File: config.mk
export PLATFORM = asap7
export DESIGN_NAME = fetch_unit
export DESIGN_NICKNAME = d
export VERILOG_FILES = /design/src/rtl/fetch_pkg.sv /design/src/rtl/fetch_if_id_reg.sv /design/src/rtl/fetch_unit.sv
export SDC_FILE = /design/constraint.sdc
export NUM_CORES = 1
export LEC_CHECK = 0
export BUFFER_PORTS_ARGS = -buffer_cell BUFx2_ASAP7_75t_R
export CORE_ASPECT_RATIO = 0.7
export CORE_MARGIN = 1.5
export CORE_UTILIZATION = 35
export CORNER = WC
export DETAILED_ROUTE_END_ITERATION = 8
export PLACE_DENSITY_LB_ADDON = 0.15
export RECOVER_POWER = 50
export SYNTH_ARGS = -nofsm -noshare
export SYNTH_HDL_FRONTEND = slang
export SYNTH_HIERARCHICAL = 1
export SYNTH_MINIMUM_KEEP_SIZE = 0
export SYNTH_SLANG_ARGS = --single-unit
File: constraint.sdc
# times in ps, capacitances in fF
create_clock -name clk -period 810 [get_ports clk]
set_clock_uncertainty 15 [all_clocks]
set_input_delay 162 -clock clk [delete_from_list [all_inputs] [get_ports clk]]
set_output_delay 162 -clock clk [all_outputs]
set_load 0.5 [all_outputs]
File: src/rtl/fetch_pkg.sv
// Shared types and constants for the instruction-fetch front end.
package fetch_pkg;

  localparam int XLEN = 64;
  localparam int ILEN = 32;

  // addi x0,x0,0 -- the canonical bubble
  localparam logic [ILEN-1:0] NOP_INSTR = 32'h0000_0013;

  typedef enum logic [1:0] {
    S_REQ,
    S_WAIT,
    S_HOLD,
    S_DROP
  } fetch_state_t;

endpackage

File: src/rtl/fetch_if_id_reg.sv
// IF/ID pipeline register: flush beats stall, stall beats load, otherwise a bubble.
module if_id_reg
  import fetch_pkg::*;
#(
  parameter logic [ILEN-1:0] BUBBLE = fetch_pkg::NOP_INSTR
) (
  input  logic            clk,
  input  logic            rst,
  input  logic            stall,
  input  logic            flush,
  input  logic            load,
  input  logic [ILEN-1:0] word,
  input  logic [XLEN-1:0] pc,
  input  logic [XLEN-1:0] pc_plus4,
  output logic [ILEN-1:0] instr_q,
  output logic [XLEN-1:0] pc_q,
  output logic [XLEN-1:0] pc_plus4_q,
  output logic            valid_q
);

  always_ff @(posedge clk) begin
    if (rst) begin
      instr_q    <= BUBBLE;
      pc_q       <= '0;
      pc_plus4_q <= '0;
      valid_q    <= 1'b0;
    end else if (flush) begin
      instr_q <= BUBBLE;
      valid_q <= 1'b0;
    end else if (!stall) begin
      if (load) begin
        instr_q    <= word;
        pc_q       <= pc;
        pc_plus4_q <= pc_plus4;
        valid_q    <= 1'b1;
      end else begin
        // Bubble keeps the last PC pair so debug views stay meaningful.
        instr_q <= BUBBLE;
        valid_q <= 1'b0;
      end
    end
  end

endmodule

File: src/rtl/fetch_unit.sv
// Fetch front end: PC register, single-outstanding imem handshake, IF/ID register.
// Define FETCH_PERF_EN to add saturating fetched/squashed/stall-cycle counters.
module fetch_unit
  import fetch_pkg::*;
#(
  parameter logic [XLEN-1:0] RESET_PC  = 64'h0,
  parameter logic [ILEN-1:0] NOP_INSTR = fetch_pkg::NOP_INSTR
) (
  input  logic            clk,
  input  logic            rst,
  input  logic            StallF,
  input  logic            StallD,
  input  logic            FlushD,
  input  logic            PCSrc_E,
  input  logic [XLEN-1:0] PCTarget_E,
  output logic            imem_req,
  output logic [XLEN-1:0] imem_addr,
  input  logic            imem_gnt,
  input  logic            imem_rvalid,
  input  logic [ILEN-1:0] imem_rdata,
  output logic [ILEN-1:0] Instr_D,
  output logic [XLEN-1:0] PC_D,
  output logic [XLEN-1:0] PCPlus4_D,
  output logic            Valid_D,
  output logic            FetchBusy
`ifdef FETCH_PERF_EN
  ,
  output logic [63:0]     perf_fetched,
  output logic [63:0]     perf_squashed,
  output logic [63:0]     perf_stall_cyc
`endif
);

  fetch_state_t    state, state_next;
  logic [XLEN-1:0] pc_f, pc_next, req_pc, req_pc_plus4;
  logic [ILEN-1:0] hold_word, deliver_word;
  logic            handshake, deliver, latch_hold;

  assign imem_req     = (state == S_REQ) & ~StallF & ~rst;
  assign imem_addr    = pc_f;
  assign handshake    = imem_req & imem_gnt;
  assign req_pc_plus4 = req_pc + 64'd4;
  assign FetchBusy    = (state == S_REQ) | (state == S_DROP) |
                        ((state == S_WAIT) & ~imem_rvalid);

  always_comb begin
    // NOTE: every output of this block gets a default first, so no path can infer a latch.
    state_next   = state;
    pc_next      = pc_f;
    deliver      = 1'b0;
    deliver_word = imem_rdata;
    latch_hold   = 1'b0;
    if (PCSrc_E) begin
      // Redirect wins: the in-flight response, if any, is thrown away.
      pc_next = PCTarget_E;
      case (state)
        S_REQ:   state_next = handshake ? S_DROP : S_REQ;
        S_WAIT:  state_next = imem_rvalid ? S_REQ : S_DROP;
        S_HOLD:  state_next = S_REQ;
        S_DROP:  state_next = imem_rvalid ? S_REQ : S_DROP;
        default: state_next = S_REQ;
      endcase
    end else begin
      case (state)
        S_REQ: if (handshake) state_next = S_WAIT;
        S_WAIT: begin
          if (imem_rvalid && !StallD) begin
            deliver    = 1'b1;
            pc_next    = req_pc_plus4;
            state_next = S_REQ;
          end else if (imem_rvalid) begin
            latch_hold = 1'b1;
            state_next = S_HOLD;
          end
        end
        S_HOLD: begin
          deliver_word = hold_word;
          if (!StallD) begin
            deliver    = 1'b1;
            pc_next    = req_pc_plus4;
            state_next = S_REQ;
          end
        end
        S_DROP:  if (imem_rvalid) state_next = S_REQ;
        default: state_next = S_REQ;
      endcase
    end
  end

  always_ff @(posedge clk) begin
    // NOTE: sequential state uses non-blocking assignments so every register samples pre-edge values.
    if (rst) begin
      state     <= S_REQ;
      pc_f      <= RESET_PC;
      req_pc    <= '0;
      hold_word <= NOP_INSTR;
    end else begin
      state <= state_next;
      pc_f  <= pc_next;
      if (handshake)  req_pc    <= pc_f;
      if (latch_hold) hold_word <= imem_rdata;
    end
  end

  if_id_reg #(.BUBBLE(NOP_INSTR)) u_if_id (
    .clk        (clk),
    .rst        (rst),
    .stall      (StallD),
    .flush      (FlushD | PCSrc_E),
    .load       (deliver),
    .word       (deliver_word),
    .pc         (req_pc),
    .pc_plus4   (req_pc_plus4),
    .instr_q    (Instr_D),
    .pc_q       (PC_D),
    .pc_plus4_q (PCPlus4_D),
    .valid_q    (Valid_D)
  );

`ifdef FETCH_PERF_EN
  logic squash;

  // A response arriving while dropping, or any response/held word hit by a redirect.
  assign squash = (imem_rvalid & (state == S_DROP)) |
                  (PCSrc_E & imem_rvalid & (state == S_WAIT)) |
                  (PCSrc_E & (state == S_HOLD));

  always_ff @(posedge clk) begin
    if (rst) begin
      perf_fetched   <= '0;
      perf_squashed  <= '0;
      perf_stall_cyc <= '0;
    end else begin
      if (deliver   && perf_fetched   != '1) perf_fetched   <= perf_fetched + 64'd1;
      if (squash    && perf_squashed  != '1) perf_squashed  <= perf_squashed + 64'd1;
      if (FetchBusy && perf_stall_cyc != '1) perf_stall_cyc <= perf_stall_cyc + 64'd1;
    end
  end
`endif

endmodule

==> results of run 1 <==
[flip-flops by register name, summed over array words and instances (netlist names)]
register            flops
imem_addr              64
req_pc                 64
u_if_id/pc_plus4_q     64
u_if_id/pc_q           64
hold_word              32
u_if_id/instr_q        32
state                   2
u_if_id/valid_q         1
[kinds of logic after synthesis]
| group | after synthesis | share of synthesized area (%) |
|---|---|---|
| AO/OA/AOI/OAI | 508 | 27.3 |
| XOR/XNOR | 18 | 1.16 |
| AND/OR/NAND/NOR | 510 | 18.7 |
| buffers and inverters | 585 | 14.9 |
| flip-flops | 323 | 38.0 |
[cell usage after synthesis (all sizes together)]
cell	n	area share, %
OA221	3	0.28
OR2	30	1.1
AOI22	2	0.12
OR4	43	1.8
OA21	64	2.6
AND2	58	2.1
BUF	284	9.6
OA211	144	6.8
NAND2	103	3.6
AOI21	23	1.1
AO32	6	0.28
AOI221	128	11
OR3	33	1.2
AOI211	8	0.56
OR5	22	1.0
XNOR2	17	1.1
NOR2	177	6.2
XOR2	1	0.065
OA22	11	0.65
AO22	6	0.32
AO21	106	3.7
OAI21	7	0.33
AND3	40	1.4
AND4	1	0.041
NOR3	3	0.19
DFFHQN	323	38
INV	301	5.3
[power breakdown]
| part | switching [mW] | internal [mW] |
|---|---|---|
| Sequential | 0.0120 | 0.388 |
| Combinational | 0.0526 | 0.0450 |
| Clock | 0.136 | 0.151 |
| Total | 0.201 | 0.584 |
[worst register-to-register path: stages (launching register included)]
cell and delay [ps]:
DFFHQNx1 108, OR4x1 108, OR4x1 121, OR4x1 83
BUFx2 57, OR3x1 68, AOI21x1 30, NOR2x1 26
AOI221x1 25
[path summary, 6_finish.rpt]
check	to	slack, ps	cells after the start
min reg2reg	imem_addr[2]	70	1
min	hold_word[23]	68	2
max	u_if_id/pc_plus4_q[62]	129	8
max reg2reg	u_if_id/pc_plus4_q[62]	129	8
[per-layer routing]
layer	track usage, %	part of all wire (%)	up-vias
M1	-	-	6653
M6	0	0	0
M5	2.34	4.4	2
M4	2.99	8.0	252
M2	22.7	44	9965
M7	0	0	-
M3	17.0	44	997
[area by class of cell]
cell class,count,area [sq um]
sequential,323,94.2
timing repair buffer,368,27.6
clock inverter,5,0.437
tap,206,6.01
multi-input combinational,1036,117
fill,3520,437
clock buffer,30,7.44
inverter,301,13.3
==> flow_summary.toml, run 1 <==
[outcome]
status = "complete, but fails checks"
violations = "max-slew violations"

[global_route]
grt_use_total_pct = 9.22
grt-ovfl-total = 0
grt_start_max_net_pins = 94
grt_pass1_vias = 15964
grt_pass1_wl_mm = 10.2

[power_and_ir_drop]
cellPowerDensity_mw_per_mm2 = 2960
power_mw = 0.788
peakVddDrop_uv = 1630
leakage_nw = 3460

[sta]
whs_ps = 68.0
rsz0062_at_grt = "false"
slew_viol_final = 159
fmax_ghz = 1.47
finalSetupTns_ps = 0
hold_violations = 0
post-route-period-util_pct = 84.0
fin_ws_ps = 129
setup_viol = 0
worst_pin_slew_ps = 445
relSlewSlack_pct = -38.9
min_period_ps = 681

[clock_tree]
root_buffer = "BUFx8"
cts_resized = 0
cts_max_level = 1
clkTransAtPathRegs_ps = 25
clk_path_buf_depth = 3
postCtsSetupBuffers = 0
insertion_delay_ps = 132
clkSinkCount = 323
cts_tree = "done"
cts_made_buffers = 20
cts_hold_buf = 0

[worst_hold_path]
hp-start = "imem_rdata[23]"
hold_path.class = "in -> reg"

[routing]
wl_per_cell_um = 3.13
final_antenna_net_count = 0
wl_m2_mm = 3.10
totalWireLength_mm = 7.10
drt_iter0_markers = 278
wl_m3_mm = 3.11
wl_m4_um = 568
post_drt_via_cell_ratio = 7.88
first_pass_iters = 6
route.detailed.drc = 0
vias = 17869

[worst_setup_path]
required_ps = 886
worstPathMaxFanout = 9
start_kind = "flop"
endpoint_kind = "flop"
cp_slowest_cell = "OR4x1"
path_buf_inv = 1
critical_path.max_stage_delay_ps = 120
path_cells = "OR4x1 -> OR4x1 -> OR4x1 -> BUFx2 -> OR3x1 -> AOI21x1 -> NOR2x1 -> AOI221x1"
path_class = "reg -> reg"
critPathArrivalTime_ps = 757
rr_startpoint = "req_pc[2]"
cpMostUsedCell = "OR4x1"
cp_top_family = "simple AND/OR/NAND/NOR gates"
crit_start = "req_pc[2]"

[final_layout]
stdcell_count = 2269
mostFrequentLayoutCell = "BUFx2"
diodes = 0
drive_gt1_share_pct = 35.9
post-route-cell-area_sq_um = 266
nets = 2154
most-common-layout-cells = "BUFx2 (351), DFFHQNx1 (323), INVx1 (298)"
final_util_pct = 37.8
area_growth_pct = 7.24

[placement]
gp_congestion = 0.565
dp.cells = 2234
hpwl_mm = 5.08
placed_area_sq_um = 258
place_worst_setup_slack_ps = 147
numPortBuffers = 330

[logic_synthesis]
synth_cells = 1944
synth_warnings = 33
syn_avg_cell_area_sq_um = 0.128
ys_types = 36
synth_fp_nets = 2048
synth-seq-cells = 323
netlist_area_sq_um = 248
yosysSeqAreaShare_pct = 38.0

[floorplanning]
num_rows = 82
core-area_sq_um = 703
die_w_um = 34.8
io_pins = 331
die_h_um = 25.3
die_area_sq_um = 880
start_util_pct = 35.3

[job]
drv_cap = 0
Power figures use the tool's default switching activity.
==> run 2, diff against run 1 <==
==> constraint.sdc (replaced) <==
# times in ps, capacitances in fF
create_clock -name clk -period 635 [get_ports clk]
set_clock_uncertainty 15 [all_clocks]
set_input_delay 127 -clock clk [delete_from_list [all_inputs] [get_ports clk]]
set_output_delay 127 -clock clk [all_outputs]
set_load 0.5 [all_outputs]
==> flow_summary.toml, run 2 (same netlist as run 1, synthesis figures left out) <==
[outcome]
status = "complete, but fails checks"
violations = "max-slew violations"

[final_layout]
final_util_pct = 38.2
diodes = 0
most-common-layout-cells = "BUFx2 (371), DFFHQNx1 (323), INVx1 (299)"
area_growth_pct = 8.22
nets = 2176
num-fill-cells = 3570
mostFrequentLayoutCell = "BUFx2"
drive_gt1_share_pct = 36.6

[power_and_ir_drop]
peakVddDrop_uv = 1830
power_mw = 1.01
cellPowerDensity_mw_per_mm2 = 3770
leakage_nw = 3500

[sta]
relSlewSlack_pct = -88.3
slew_viol_final = 229
fmax_ghz = 1.61
finalSetupTns_ps = 0
hold_violations = 0
setup_viol = 0
min_period_ps = 621
worst_pin_slew_ps = 603
rsz0062_at_grt = "false"
post-route-period-util_pct = 97.8

[routing]
first_pass_iters = 4
wl_m2_mm = 3.10
totalWireLength_mm = 7.14
wl_m3_mm = 3.15
route.detailed.drc = 0
wl_per_cell_um = 3.11
final_antenna_net_count = 0
wl_m4_um = 609
drt_iter0_markers = 287
post_drt_via_cell_ratio = 7.88
vias = 18063

[global_route]
grt_pass1_wl_mm = 10.3
grt_start_max_net_pins = 117
grt_pass1_vias = 16258
grt-ovfl-total = 0
grt_use_total_pct = 9.29

[worst_setup_path]
start_kind = "flop"
required_ps = 716
path_class = "reg -> reg"
worstPathMaxFanout = 8
cpMostUsedCell = "OR4x1"
critPathArrivalTime_ps = 702
critical_path.max_stage_delay_ps = 113
cp_slowest_cell = "OR4x1"
path_cells = "OR4x1 -> OR4x2 -> OR4x1 -> OR5x1 -> AOI21x1 -> NOR2x1 -> AOI221x1"
endpoint_kind = "flop"

[placement]
gp_congestion = 0.565
hpwl_mm = 5.24
numPortBuffers = 330

[floorplanning]
io_pins = 331
start_util_pct = 35.3
core-area_sq_um = 703
die_area_sq_um = 880
die_w_um = 34.8
num_rows = 82
die_h_um = 25.3

[clock_tree]
clkSinkCount = 323
cts_resized = 0
postCtsSetupBuffers = 0
cts_hold_buf = 0
cts_max_level = 1
root_buffer = "BUFx8"
cts_tree = "done"
cts_made_buffers = 20
clkTransAtPathRegs_ps = 28
insertion_delay_ps = 133
clk_path_buf_depth = 3

[worst_hold_path]
hold_path.class = "in -> reg"

[job]
drv_cap = 0
run 2: cell count changes in the layout (fill, tap and decap cells not counted), sizes merged:
cell     previous run  this run
CKINVDC             0         2
BUF               398       417
INV               306       308
run 2: routing by layer:
metal	global-route usage, %	share of wire [%]	vias to the layer above
M6	0	0	0
M7	0	0	-
M4	2.85	8.5	261
M2	23.1	43	10044
M3	17.5	44	1058
M1	-	-	6698
M5	1.98	3.9	2
run 2: path summary, 6_finish.rpt:
path | from | end | slack [ps] | cells past startpoint
max | req_pc[4] | u_if_id/pc_plus4_q[35] | 14 | 7
min | imem_rdata[20] | hold_word[20] | 30 | 2
max reg2reg | req_pc[4] | u_if_id/pc_plus4_q[35] | 14 | 7
min reg2reg | imem_addr[2] | imem_addr[2] | 71 | 1
run 2: stage by stage:
| step | instances | setup slack (ps) | area, sq um | hold WS (ps) |
|---|---|---|---|---|
| floorplan | 1944 | 20.4 | 248 | 67.5 |
| global placement | 2256 | 33.8 | 260 | 70.3 |
| detailed placement | 2256 | 32.4 | 260 | 70.5 |
| CTS | 2292 | 22.7 | 269 | 23.7 |
| global route | 2292 | 2.27 | 268 | 22.5 |
| finish | 2292 | 14.0 | 268 | 29.6 |
run 2: worst max-delay path, delay by kind of cell (launching register included):
kind            cells  cell delay, ps
compound gates      2              54
simple gates        5             418
flops               1              93
run 2: final cells by class:
cell class,instances,area (sq um),share of cell area (%)
clock buffer,27,7.13,2.66
clock inverter,9,1.30,0.484
inverter,301,13.2,4.93
multi-input combinational,1036,117,43.6
sequential,323,94.2,35.1
tap,206,6.01,2.24
timing repair buffer,390,29.6,11.0
run 2: power breakdown:
group / leakage (nW) / total (mW) / switching (mW) / internal (mW)
logic: 2490 / 0.131 / 0.0696 / 0.0588
registers: 843 / 0.508 / 0.0132 / 0.494
clock network: 168 / 0.372 / 0.181 / 0.191
total: 3500 / 1.01 / 0.264 / 0.744
==> run 3, diff against run 2 <==
--- a/config.mk
+++ b/config.mk
@@ -7,12 +7,13 @@
 export LEC_CHECK = 0
 export BUFFER_PORTS_ARGS = -buffer_cell BUFx2_ASAP7_75t_R
 export CORE_ASPECT_RATIO = 0.7
-export CORE_MARGIN = 1.5
 export CORE_UTILIZATION = 35
 export CORNER = WC
 export DETAILED_ROUTE_END_ITERATION = 8
 export PLACE_DENSITY_LB_ADDON = 0.15
 export RECOVER_POWER = 50
+export SETUP_SLACK_MARGIN = 40.0
+export SLEW_MARGIN = 30
 export SYNTH_ARGS = -nofsm -noshare
 export SYNTH_HDL_FRONTEND = slang
 export SYNTH_HIERARCHICAL = 1
==> flow_summary.toml, run 3 (same netlist as run 1, synthesis figures left out) <==
[power_and_ir_drop]
peakVddDrop_uv = 1750
leakage_nw = 3590
power_mw = 1.02
cellPowerDensity_mw_per_mm2 = 3750

[global_route]
grt_pass1_vias = 16292
grt_start_max_net_pins = 117
grt-ovfl-total = 0
grt_use_total_pct = 9.70
grt_pass1_wl_mm = 9.94

[routing]
vias = 18134
drt_iter0_markers = 358
wl_per_cell_um = 2.98
first_pass_iters = 4
post_drt_via_cell_ratio = 7.80
final_antenna_net_count = 0
route.detailed.drc = 0
totalWireLength_mm = 6.93

[final_layout]
post-route-cell-area_sq_um = 272
num-fill-cells = 3513
drive_gt1_share_pct = 37.7
area_growth_pct = 9.74
seq_area_sq_um = 94.2
mostFrequentLayoutCell = "BUFx2"
multi_input_area_sq_um = 117
nets = 2211
diodes = 0
stdcell_count = 2326
most-common-layout-cells = "BUFx2 (388), DFFHQNx1 (323), INVx1 (298)"

[floorplanning]
num_rows = 82
io_pins = 331
die_h_um = 24.3
die_area_sq_um = 820
start_util_pct = 35.3
die_w_um = 33.8
core-area_sq_um = 703

[placement]
numPortBuffers = 330
gp_congestion = 0.573
place_worst_setup_slack_ps = 26.0
hpwl_mm = 5.01
dp.cells = 2267
placed_area_sq_um = 261

[outcome]
status = "complete, but fails checks"
violations = "max-slew violations"

[worst_setup_path]
worstPathMaxFanout = 4
cp_slowest_cell = "DFFHQNx1"
critPathArrivalTime_ps = 671
path_cells = "OR5x1 -> OR4x2 -> OR4x1 -> OR5x1 -> NAND2x1 -> AND2x2 -> NOR2x1 -> AOI221x1"
path_class = "reg -> reg"
start_kind = "flop"
cpMostUsedCell = "OR5x1"
endpoint_kind = "flop"
critical_path.max_stage_delay_ps = 94
required_ps = 716

[clock_tree]
clkSinkCount = 323
cts_max_level = 1
cts_made_buffers = 20
root_buffer = "BUFx8"
cts_tree = "done"
clk_path_buf_depth = 3
insertion_delay_ps = 133
clkTransAtPathRegs_ps = 24

[sta]
slew_viol_final = 59
fmax_ghz = 1.69
finalSetupTns_ps = 0
worst_pin_slew_ps = 395
min_period_ps = 591
rsz0062_at_grt = "true"
setup_viol = 0
hold_violations = 0
relSlewSlack_pct = -23.5
fin_ws_ps = 44.5
post-route-period-util_pct = 93.0

[worst_hold_path]
hold_path.class = "in -> reg"

[job]
drv_cap = 0
[run 3: cell count changes in the layout (fill, tap and decap cells not counted), moves of 3 or more]
| cell | delta |
|---|---|
| BUFx16f | +3 |
| BUFx2 | +17 |
| BUFx3 | +5 |
| BUFx4f | +4 |
| BUFx5 | +4 |
| BUFx6f | +4 |
[run 3: worst paths after layout]
check	start	to	slack, ps	cells past startpoint
max	req_pc[13]	u_if_id/pc_plus4_q[46]	44	8
min	rst	u_if_id/pc_q[54]	24	2
max reg2reg	req_pc[13]	u_if_id/pc_plus4_q[46]	44	8
min reg2reg	imem_addr[2]	imem_addr[2]	71	1
[run 3: through the flow]
stage | util (%) | hold WS (ps)
2_1_floorplan | - | 67.5
3_3_place_gp | 37.2 | 69.9
3_5_place_dp | 37.2 | 70.4
4_1_cts | 38.4 | 20.5
5_1_grt | 38.7 | 20.3
6_report | 38.7 | 23.9
[run 3: layout make-up]
| class | count | area share, % |
|---|---|---|
| timing repair buffer | 425 | 12.3 |
| clock buffer | 29 | 2.82 |
| tap | 206 | 2.21 |
| sequential | 323 | 34.6 |
| inverter | 301 | 4.88 |
| clock inverter | 6 | 0.204 |
| multi-input combinational | 1036 | 43.0 |
[run 3: where the power goes]
part | internal [mW] | leakage (nW) | switching, mW
Combinational | 0.0612 | 2570 | 0.0702
Clock | 0.202 | 173 | 0.176
Sequential | 0.494 | 843 | 0.0131
[run 3: routing by layer]
layer	track usage [%]	vias to the layer above	wire length, um
M7	0	-	0
M6	0	0	0
M5	2.27	2	288
M4	2.49	268	504
M3	18.0	1015	3040
M2	24.6	10082	3100
M1	-	6767	-
[run 3: what timing repair did]
action | 4_1_cts | 5_1_grt
setup endpoints to repair | 10 | 12
pin swaps | 4 | 9
hold buffers | 0 | 0
gates resized for setup | 2 | 1
setup buffers | 2 | 17
[run 3: worst max-delay path, delay by kind of cell, from the launching register on]
family	cells	cell delay (ps)
flops	1	94
compound gates	1	26
simple gates	7	416
